==> src/rtl/imm_extend_pipe.sv <==
// imm_extend_pipe: two-stage valid/ready immediate extender with SEXT, ZEXT, LUI and BOFF modes.
module imm_extend_pipe #(
   parameter int IN_W     = 16,
   parameter int OUT_W    = 32,
   parameter int BR_SHIFT = 2
) (
   input  logic             clk,
   input  logic             rst_n,
   input  logic             in_valid,
   output logic             in_ready,
   input  logic [1:0]       in_mode,
   input  logic [IN_W-1:0]  in_S,
   output logic             out_valid,
   input  logic             out_ready,
   output logic [OUT_W-1:0] out_S,
   output logic             out_neg
);
   logic             v1, v2, adv1, adv2;
   logic [IN_W-1:0]  s1;
   logic [1:0]       m1;
   logic [OUT_W-1:0] zx, sx, res;
   assign adv2      = !v2 || out_ready;
   assign adv1      = !v1 || adv2;
   assign in_ready  = adv1;
   assign out_valid = v2;
   assign out_neg   = out_S[OUT_W-1];
   // size casts widen without zero-width replications when OUT_W == IN_W
   assign zx = OUT_W'(s1);
   assign sx = OUT_W'($signed(s1));
   always_comb
      res = (m1 == 2'd0) ? sx :
            (m1 == 2'd1) ? zx :
            (m1 == 2'd2) ? zx << (OUT_W - IN_W) :
                           sx << BR_SHIFT;
   always_ff @(posedge clk or negedge rst_n)
      if (!rst_n) begin
         v1    <= 1'b0;
         v2    <= 1'b0;
         s1    <= '0;
         m1    <= '0;
         out_S <= '0;
      end else begin
         if (adv2) begin
            v2    <= v1;
            out_S <= res;
         end
         if (adv1) begin
            v1 <= in_valid;
            if (in_valid) begin
               s1 <= in_S;
               m1 <= in_mode;
            end
         end
      end
endmodule

==> config.mk <==
export PLATFORM = asap7
export DESIGN_NAME = imm_extend_pipe
export DESIGN_NICKNAME = d
export VERILOG_FILES = /design/src/rtl/imm_extend_pipe.sv
export SDC_FILE = /design/constraint.sdc
export NUM_CORES = 1
export LEC_CHECK = 0
export ABC_AREA = 1
export BUFFER_PORTS_ARGS = -buffer_cell BUFx3_ASAP7_75t_R
export CAP_MARGIN = 20
export CORE_ASPECT_RATIO = 0.75
export CORE_MARGIN = 2.5
export CORE_UTILIZATION = 54
export CORNER = BC
export CTS_CLUSTER_DIAMETER = 5
export DETAILED_ROUTE_END_ITERATION = 10
export GPL_TIMING_DRIVEN = 0
export MAX_ROUTING_LAYER = M5
export PLACE_DENSITY = 0.89
export SYNTH_ARGS = -nofsm -noshare
export SYNTH_HDL_FRONTEND = slang
export SYNTH_SLANG_ARGS = --single-unit
==> constraint.sdc <==
# times in ps, capacitances in fF
create_clock -name clk -period 190 [get_ports clk]
set_clock_uncertainty 15 [all_clocks]
set_input_delay 28.5 -clock clk [delete_from_list [all_inputs] [get_ports clk]]
set_output_delay 28.5 -clock clk [all_outputs]
set_load 1 [all_outputs]
==> impl_metrics.env, run 1 <==
export IMPL_drt_pass1_iterations=3
export IMPL_rrSetupSlack_ps=7
export IMPL_yosys_warnings=1
export IMPL_ant_nets=0
export IMPL_row_count=27
export IMPL_critPathKind="reg -> reg"
export IMPL_cp_max_fo=10
export IMPL_syn_inst=301
export IMPL_max_stage_delay_ps=48
export IMPL_cts_htree_levels=2
export IMPL_overflow=0
export IMPL_cts_buffer_depth=2
export IMPL_required_ps=203
export IMPL_final_cell_mix="70 x BUFx3, 61 x BUFx2, 59 x AOI21x1, 54 x NAND2x1"
export IMPL_die_area_sq_um=191.2
export IMPL_cts_root_buf="BUFx2"
export IMPL_p_sw_frac=0.3672
export IMPL_min_path_cells=5
export IMPL_use_m4=0.03171
export IMPL_port_buffers=56
export IMPL_peakVddDrop_v=0.007909
export IMPL_min_path_type="in -> reg"
export IMPL_p_switching_mw=0.4265
export IMPL_ff2ff_path_depth=6
export IMPL_clk_latency_ps=43
export IMPL_grt_pass1_vias=2915
export IMPL_worstSetupStartpointType="flip-flop"
export IMPL_path_clk_slew_ps=34
export IMPL_end_kind="flip-flop"
export IMPL_setup_ws_ps=6.574
export IMPL_n_fill_cell=350
export IMPL_p_total_mw=1.161
export IMPL_r2r_start="out_valid$_DFFE_PN0P_"
export IMPL_coreArea_sq_um=73.61
export IMPL_dp_hpwl_um=666.8
export IMPL_start_util=0.5672
export IMPL_drc=0
export IMPL_gp_congestion=0.5872
export IMPL_worstReg2RegEnd="out_S[20]$_DFFE_PN0P_"
export IMPL_dieWidth_um=15.15
export IMPL_endpoint="out_S[20]$_DFFE_PN0P_"
export IMPL_pwr_density_cell_nw_per_um2=20850
export IMPL_layout_drive_gt1_share=0.3658
export IMPL_drtIter0Drc=49
export IMPL_fmax_mhz=5452
export IMPL_comb_power_share=0.412
export IMPL_busiest_layer="M2"
export IMPL_vias=3079
export IMPL_ios=57
export IMPL_syn_cell_area_sq_um=41.76
export IMPL_die_h_um=12.62
export IMPL_wl_per_cell_um=1.706
export IMPL_syn_area_per_cell_sq_um=0.1387
export IMPL_finalSetupTns_ps=0
export IMPL_grt_first_pass_wirelength_mm=1.425
export IMPL_hold_viol=0
export IMPL_p_leak_nw=26.57
export IMPL_via_per_inst=5.843
export IMPL_num_nets_final=494
export IMPL_track_usage=0.07404
export IMPL_cts_buffers=5
export IMPL_p_int_mw=0.7349
export IMPL_slew_headroom=0.6303
export IMPL_post_route_period_util=0.9654
export IMPL_arrival_ps=196
export IMPL_ys_ff_latch=52
export IMPL_use_m3=0.1059
export IMPL_path_common_cell="BUFx3"
export IMPL_clockPowerShare=0.180
export IMPL_diodes=0
export IMPL_area_delta_synth_final_pct=33.42
export IMPL_tightest_slew_ps=118.3
export IMPL_maxCapViolCount=0
export IMPL_groute_layer_m2_usage=0.1257
export IMPL_pre_cts_ws_ps=-2.609
export IMPL_drv_slew=0
export IMPL_routed_wl_um=899
export IMPL_grt_max_degree=40
export IMPL_finalSetupViolCount=0
export IMPL_cts_tree="done"
export IMPL_layout_commonest_cell="BUFx3"
export IMPL_final_hold_worst_slack_ps=3.066
export IMPL_pwr_share_seq=0.408
export IMPL_ys_types=18
export IMPL_rsz0062_at_grt="false"
export IMPL_clock_sinks=52
export IMPL_status="finished, final reports clean"
export IMPL_final_min_clock_period_ps=183.4
export IMPL_cpMaxStageDelayCell="DFFASRHQNx1"
export IMPL_worstSetupStartpoint="out_valid$_DFFE_PN0P_"
export IMPL_crit_chain="BUFx3 -> NOR2x1 -> BUFx3 -> BUFx2 -> AND2x2 -> AOI21x1"
export IMPL_seq_area_frac_synth=0.4721
[worst max-delay path, delay by kind of cell (launching register included)]
kind            cells  cell delay (ps)
buf+inv             3               63
compound gates      1                8
flops               1               48
simple gates        2               32
[flip-flops by register name, indices dropped and copies added, names as in the netlist]
name	cells
out_S	32
s1	16
m1	2
out_valid	1
v1	1
[what timing repair did]
item / 4_1_cts / 5_1_grt
hold buffers: 47 / 2
hold endpoints to repair: 71 / 6
gates resized for setup: 2 / 2
setup endpoints to repair: 11 / 29
pin swaps: 2 / 1
setup buffers: 6 / 4
[cells in the mapped netlist, drive strengths merged]
master | instances | area (sq um)
AOI21 | 59 | 6.882
BUF | 16 | 1.458
INV | 56 | 2.537
OAI21 | 19 | 2.216
NOR2 | 7 | 0.6707
NAND2 | 55 | 4.870
AO21 | 4 | 0.3499
TIEHI | 1 | 0.04374
NOR3 | 3 | 0.4811
DFFASRHQN | 52 | 19.71
AND2 | 29 | 2.537
[area by class of cell]
cell class | instances | area, sq um | area share
Multi-Input combinational cell | 176 | 18.14 | 0.3256
Tie cell | 52 | 2.274 | 0.04083
Clock buffer | 7 | 0.6707 | 0.01204
Sequential cell | 52 | 19.71 | 0.3538
Tap cell | 54 | 1.575 | 0.02826
Timing Repair Buffer | 114 | 9.317 | 0.1672
Buffer | 15 | 1.400 | 0.02512
Clock inverter | 1 | 0.07290 | 0.001309
Inverter | 56 | 2.552 | 0.04580
[kinds of logic after synthesis]
logic type,share of synthesized area
compound gates,0.2263
buf+inv,0.09567
flops,0.4721
other cells,0.001047
simple gates,0.2050
[power groups by stage]
stage | Combinational [mW] | Sequential (mW) | Clock [mW]
finish | 0.479 | 0.474 | 0.209
detailed placement | 0.439 | 0.488 | 0
CTS | 0.474 | 0.475 | 0.211
global route | 0.505 | 0.478 | 0.222
global placement | 0.434 | 0.486 | 0
floorplan | 0.300 | 0.482 | 0
[metrics by stage]
step	cells	area, sq um	util
after global routing	527	55.71	0.7568
after CTS	522	55.21	0.7501
after global placement	462	50.46	0.6855
final	527	55.71	0.7568
after floorplan	352	43.99	-
after detailed placement	462	50.46	0.6855
[metal layers]
metal  routed length (um)  part of all wire
M5                     35             0.039
M2                    315              0.35
M7                      0                 0
M6                      0                 0
M3                    415              0.46
M4                    132              0.15
[how the worst min path moves through the flow]
stage / start / endpoint / slack [ps]
after detailed placement: in_S[0] / s1[0]$_DFFE_PN0P_ / 27
final: in_mode[0] / m1[0]$_DFFE_PN0P_ / 3
after global routing: in_S[13] / s1[13]$_DFFE_PN0P_ / 2
after floorplan: rst_n / m1[0]$_DFFE_PN0P_ / -3
after global placement: v1$_DFFE_PN0P_ / out_valid$_DFFE_PN0P_ / 27
after CTS: in_S[0] / s1[0]$_DFFE_PN0P_ / 2
Note: power is estimated with default switching activity, not from simulation.
==> inputs of run 2 (changes only) <==
--- a/config.mk
+++ b/config.mk
@@ -10,13 +10,13 @@
 export CAP_MARGIN = 20
 export CORE_ASPECT_RATIO = 0.75
 export CORE_MARGIN = 2.5
-export CORE_UTILIZATION = 54
+export CORE_UTILIZATION = 57
 export CORNER = BC
 export CTS_CLUSTER_DIAMETER = 5
 export DETAILED_ROUTE_END_ITERATION = 10
 export GPL_TIMING_DRIVEN = 0
 export MAX_ROUTING_LAYER = M5
-export PLACE_DENSITY = 0.89
+export PLACE_DENSITY = 0.93
 export SYNTH_ARGS = -nofsm -noshare
 export SYNTH_HDL_FRONTEND = slang
 export SYNTH_SLANG_ARGS = --single-unit
==> impl_metrics.env, run 2 (same netlist as run 1, synthesis figures left out) <==
export IMPL_status="finished, final reports clean"
export IMPL_routed_wl_um=913
export IMPL_drtIter0Drc=58
export IMPL_grt_max_degree=43
export IMPL_p_total_mw=1.171
export IMPL_port_buffers=56
export IMPL_path_clk_slew_ps=35
export IMPL_dieWidth_um=14.88
export IMPL_diodes=0
export IMPL_crit_family="buffers and inverters"
export IMPL_ff2ff_path_depth=6
export IMPL_final_cell_mix="69 x BUFx3, 61 x BUFx2, 59 x AOI21x1, 53 x NAND2x1"
export IMPL_worstSetupStartpointType="flip-flop"
export IMPL_gp_congestion=0.6036
export IMPL_required_ps=205
export IMPL_grt_pass1_vias=2864
export IMPL_cp_max_fo=10
export IMPL_ios=57
export IMPL_ant_nets=0
export IMPL_clk_latency_ps=43
export IMPL_dpl_cell_area_sq_um=50.40
export IMPL_die_area_sq_um=184.7
export IMPL_pwr_share_seq=0.405
export IMPL_endpoint="out_S[23]$_DFFE_PN0P_"
export IMPL_worstReg2RegEnd="out_S[23]$_DFFE_PN0P_"
export IMPL_layout_commonest_cell="BUFx3"
export IMPL_top_regs="out_S (32), s1 (16), m1 (2)"
export IMPL_finish_utilization=0.8079
export IMPL_crit_chain="BUFx3 -> NOR2x1 -> BUFx3 -> BUFx2 -> AND2x2 -> AOI21x1"
export IMPL_slew_headroom=0.5948
export IMPL_cp_depth=6
export IMPL_final_min_clock_period_ps=184.5
export IMPL_grt_first_pass_wirelength_mm=1.460
export IMPL_die_h_um=12.41
export IMPL_cts_buffers=5
export IMPL_dp_hpwl_um=665.2
export IMPL_overflow=0
export IMPL_p_sw_frac=0.3678
export IMPL_r2r_start="out_valid$_DFFE_PN0P_"
export IMPL_post_route_period_util=0.9711
export IMPL_maxCapViolCount=0
export IMPL_p_leak_nw=26.64
export IMPL_cts_buffer_depth=2
export IMPL_coreArea_sq_um=68.99
export IMPL_comb_power_share=0.409
export IMPL_row_count=26
export IMPL_hold_viol=0
export IMPL_end_kind="flip-flop"
export IMPL_pwr_density_cell_nw_per_um2=21010
export IMPL_path_common_cell="BUFx3"
export IMPL_clockPowerShare=0.186
export IMPL_num_nets_final=494
export IMPL_drt_pass1_iterations=3
export IMPL_arrival_ps=199
export IMPL_final_cell_area_sq_um=55.74
export IMPL_largest_register="out_S"
export IMPL_p_int_mw=0.7404
export IMPL_finalSetupTns_ps=0
export IMPL_rrSetupSlack_ps=5
export IMPL_track_usage=0.07891
export IMPL_area_delta_synth_final_pct=33.48
export IMPL_cts_htree_levels=2
export IMPL_tightest_slew_ps=129.7
export IMPL_clock_sinks=52
export IMPL_via_per_inst=5.903
export IMPL_place_inst=460
export IMPL_layout_drive_gt1_share=0.3679
export IMPL_wl_per_cell_um=1.739
export IMPL_start_util=0.6052
export IMPL_p_switching_mw=0.4307
export IMPL_final_instance_count_excl_fill=525
export IMPL_max_stage_delay_ps=49
export IMPL_min_path_type="in -> reg"
export IMPL_cts_tree="done"
export IMPL_critPathKind="reg -> reg"
export IMPL_drv_slew=0
export IMPL_cpMaxStageDelayCell="DFFASRHQNx1"
export IMPL_vias=3099
export IMPL_largest_reg_flops=32
export IMPL_crit_buf_inv=3
export IMPL_drc=0
export IMPL_peakVddDrop_v=0.007143
export IMPL_worstSetupStartpoint="out_valid$_DFFE_PN0P_"
export IMPL_finalSetupViolCount=0
export IMPL_fmax_mhz=5420
export IMPL_cts_root_buf="BUFx2"
[run 2: changes by cell type in the layout (fill, tap and decap cells not counted)]
cell / change
BUFx8: +2
NAND2x2: +1
NAND2x1: -1
BUFx3: -1
BUFx12: -1
[run 2: worst min-delay path by stage]
stage                    from                    end  slack [ps]  depth (start not counted)
6_report              in_S[2]      s1[2]$_DFFE_PN0P_           2                          5
5_1_grt               in_S[2]      s1[2]$_DFFE_PN0P_           1                          5
4_1_cts               in_S[2]      s1[2]$_DFFE_PN0P_           2                          5
3_3_place_gp   v1$_DFFE_PN0P_  out_valid$_DFFE_PN0P_          26                          1
2_1_floorplan           rst_n      m1[0]$_DFFE_PN0P_          -3                          0
3_5_place_dp         in_S[14]     s1[14]$_DFFE_PN0P_          27                          3
[run 2: stage by stage]
step | hold WS (ps) | setup slack (ps)
after detailed placement | 26.97 | -1.789
final | 1.791 | 5.484
after global routing | 1.260 | -0.2213
after CTS | 2.218 | 2.051
after global placement | 26.38 | -1.570
after floorplan | -3.404 | 15.43
[run 2: power by group through the flow]
stage | registers, mW | clock network [mW] | logic [mW]
2_1_floorplan | 0.482 | 0 | 0.300
3_3_place_gp | 0.486 | 0 | 0.434
3_5_place_dp | 0.487 | 0 | 0.439
4_1_cts | 0.475 | 0.217 | 0.477
5_1_grt | 0.479 | 0.228 | 0.505
6_report | 0.474 | 0.218 | 0.479
[run 2: what timing repair did]
item	CTS	global route
gates cloned	0	0
hold buffers	49	1
endpoints found under the setup margin	11	26
gates resized for setup	3	2
setup buffers	6	3
hold endpoints to repair	71	6
pin swaps	2	1
[run 2: per-layer routing]
| metal | global-route usage | wire length [um] | vias to the layer above |
|---|---|---|---|
| M5 | 0.01067 | 22 | 0 |
| M1 | - | - | 1203 |
| M6 | - | 0 | 0 |
| M7 | - | 0 | - |
| M2 | 0.1352 | 318 | 1650 |
| M3 | 0.1179 | 435 | 212 |
| M4 | 0.03073 | 136 | 34 |
[run 2: area by class of cell]
class                   count  area, sq um
plain buffers              15        1.400
clock buffers               7       0.7144
clock inverters             1      0.07290
fillers                   318        13.25
inverters                  56        2.552
multi-input cells         176        18.20
flip-flops and latches     52        19.71
well taps                  52        1.516
tie cells                  52        2.274
repair buffers            114        9.302
[run 2: worst reg2reg max path: stages (launching register included)]
cell         delay [ps]
DFFASRHQNx1          49
BUFx3                17
NOR2x1               11
BUFx3                21
BUFx2                28
AND2x2               23
AOI21x1               9
==> inputs of run 3 (changes only) <==
--- a/config.mk
+++ b/config.mk
@@ -15,6 +15,7 @@
 export CTS_CLUSTER_DIAMETER = 5
 export DETAILED_ROUTE_END_ITERATION = 10
 export GPL_TIMING_DRIVEN = 0
+export HOLD_SLACK_MARGIN = 8.0
 export MAX_ROUTING_LAYER = M5
 export PLACE_DENSITY = 0.93
 export SYNTH_ARGS = -nofsm -noshare
==> constraint.sdc (replaced) <==
# times in ps, capacitances in fF
create_clock -name clk -period 205 [get_ports clk]
set_clock_uncertainty 15 [all_clocks]
set_input_delay 30.75 -clock clk [delete_from_list [all_inputs] [get_ports clk]]
set_output_delay 30.75 -clock clk [all_outputs]
set_load 1 [all_outputs]
==> impl_metrics.env, run 3 (same netlist as run 1, synthesis figures left out) <==
export IMPL_maxCapViolCount=0
export IMPL_start_util=0.6052
export IMPL_drt_pass1_iterations=4
export IMPL_place_inst=460
export IMPL_cts_buffer_depth=2
export IMPL_via_per_inst=5.881
export IMPL_dp_hpwl_um=665.2
export IMPL_ant_nets=0
export IMPL_hold_path_endpoint="s1[13]$_DFFE_PN0P_"
export IMPL_p_leak_nw=27.32
export IMPL_dieWidth_um=14.88
export IMPL_crit_family="buffers and inverters"
export IMPL_cp_max_fo=10
export IMPL_crit_chain="BUFx3 -> NOR2x1 -> BUFx3 -> BUFx2 -> AO21x1 -> BUFx2"
export IMPL_rsz0062_at_grt="false"
export IMPL_worstReg2RegEnd="v1$_DFFE_PN0P_"
export IMPL_track_usage=0.08201
export IMPL_ff2ff_path_depth=6
export IMPL_port_buffers=56
export IMPL_final_cell_area_sq_um=56.70
export IMPL_slew_headroom=0.4505
export IMPL_vias=3176
export IMPL_ios=57
export IMPL_largest_reg_flops=32
export IMPL_cts_root_buf="BUFx2"
export IMPL_finalSetupViolCount=0
export IMPL_tightest_slew_ps=175.8
export IMPL_grt_max_degree=53
export IMPL_area_delta_synth_final_pct=35.79
export IMPL_fmax_mhz=4984
export IMPL_final_cell_mix="80 x BUFx2, 65 x BUFx3, 59 x AOI21x1, 54 x NAND2x1, 53 x INVx1"
export IMPL_status="finished, final reports clean"
export IMPL_die_area_sq_um=184.7
export IMPL_top_regs="out_S (32), s1 (16), m1 (2)"
export IMPL_overflow=0
export IMPL_min_path_type="in -> reg"
export IMPL_drc=0
export IMPL_clk_latency_ps=43
export IMPL_rrSetupSlack_ps=4
export IMPL_arrival_ps=218
export IMPL_num_nets_final=509
export IMPL_crit_buf_inv=4
export IMPL_finalSetupTns_ps=0
export IMPL_end_kind="flip-flop"
export IMPL_grt_first_pass_wirelength_mm=1.516
export IMPL_coreArea_sq_um=68.99
export IMPL_diodes=0
export IMPL_cpMaxStageDelayCell="DFFASRHQNx1"
export IMPL_routed_wl_um=961
export IMPL_row_count=26
export IMPL_layout_commonest_cell="BUFx2"
export IMPL_gp_congestion=0.6036
export IMPL_drv_slew=0
export IMPL_min_path_cells=5
export IMPL_pwr_density_cell_nw_per_um2=19280
export IMPL_max_stage_delay_ps=57
export IMPL_cts_tree="done"
export IMPL_n_fill_cell=286
export IMPL_drtIter0Drc=70
export IMPL_wl_per_cell_um=1.780
export IMPL_worstSetupStartpointType="flip-flop"
export IMPL_clock_sinks=52
export IMPL_critPathKind="reg -> reg"
export IMPL_final_instance_count_excl_fill=540
export IMPL_dpl_cell_area_sq_um=50.40
export IMPL_required_ps=223
export IMPL_post_route_period_util=0.9787
export IMPL_path_clk_slew_ps=34
export IMPL_r2r_start="out_valid$_DFFE_PN0P_"
export IMPL_peakVddDrop_v=0.006554
export IMPL_die_h_um=12.41
export IMPL_largest_register="out_S"
export IMPL_min_from="out_ready"
export IMPL_layout_drive_gt1_share=0.3832
export IMPL_grt_pass1_vias=2990
export IMPL_cts_buffers=5
export IMPL_cts_htree_levels=2
export IMPL_hold_viol=0
export IMPL_final_min_clock_period_ps=200.6
[run 3: cell types whose count changed in the layout (fill, tap and decap cells not counted), sizes merged]
| cell | before | now |
|---|---|---|
| BUF | 136 | 151 |
[run 3: worst max-delay path by stage]
| stage | to | startpoint | slack [ps] | cells past startpoint |
|---|---|---|---|---|
| 2_1_floorplan | out_S[29]$_DFFE_PN0P_ | m1[0]$_DFFE_PN0P_ | 30 | 6 |
| 3_3_place_gp | in_ready | out_valid$_DFFE_PN0P_ | 11 | 4 |
| 3_5_place_dp | in_ready | v1$_DFFE_PN0P_ | 11 | 4 |
| 4_1_cts | in_ready | v1$_DFFE_PN0P_ | 3 | 3 |
| 5_1_grt | v1$_DFFE_PN0P_ | out_valid$_DFFE_PN0P_ | 0.9 | 6 |
| 6_report | v1$_DFFE_PN0P_ | out_valid$_DFFE_PN0P_ | 4 | 6 |
[run 3: cell type report]
cell class,instances,area [sq um],share of cell area
multi-input cells,176,18.14,0.3199
plain buffers,15,1.371,0.02417
well taps,52,1.516,0.02674
flip-flops and latches,52,19.71,0.3476
clock buffers,7,0.7144,0.01260
clock inverters,1,0.07290,0.001286
tie cells,52,2.274,0.04011
repair buffers,129,10.37,0.1828
inverters,56,2.537,0.04474
[run 3: timing repair]
action | in CTS | in global routing
setup endpoints to repair | 1 | 6
gates resized for setup | 1 | 0
hold endpoints to repair | 71 | 0
hold buffers | 67 | 0
cloned | 0 | 0
setup buffers | 3 | 3
pin swaps | 1 | 2
[run 3: per-stage QoR]
step / hold slack [ps] / power, mW / setup slack, ps / utilization
after floorplan: -1.154 / 0.7247 / 30.43 / -
after global placement: 26.38 / 0.8519 / 11.18 / 0.7306
after detailed placement: 27.37 / 0.8586 / 10.96 / 0.7306
after CTS: 11.51 / 1.088 / 3.255 / 0.8172
after global routing: 11.67 / 1.128 / 0.8558 / 0.8219
final: 11.71 / 1.093 / 4.370 / 0.8219
[run 3: report_power, final]
group / total, mW / switching (mW) / internal (mW) / leakage [nW]
clock: 0.203 / 0.123 / 0.0804 / 0.571
sequential: 0.442 / 0.0387 / 0.404 / 6.04
combinational: 0.447 / 0.242 / 0.205 / 20.7
[run 3: per-layer routing]
metal	global-route usage	up-vias	wire length (um)
M4	0.03262	29	139
M5	0.01044	0	22
M2	0.1348	1695	329
M1	-	1233	-
M3	0.1275	219	469
M6	-	0	0
M7	-	-	0
[run 3: worst min-delay path, cell delays in order]
cell,delay [ps]
BUFx3,11
NOR3x2,9
BUFx3,17
OAI21x1,10
NAND2x1,7
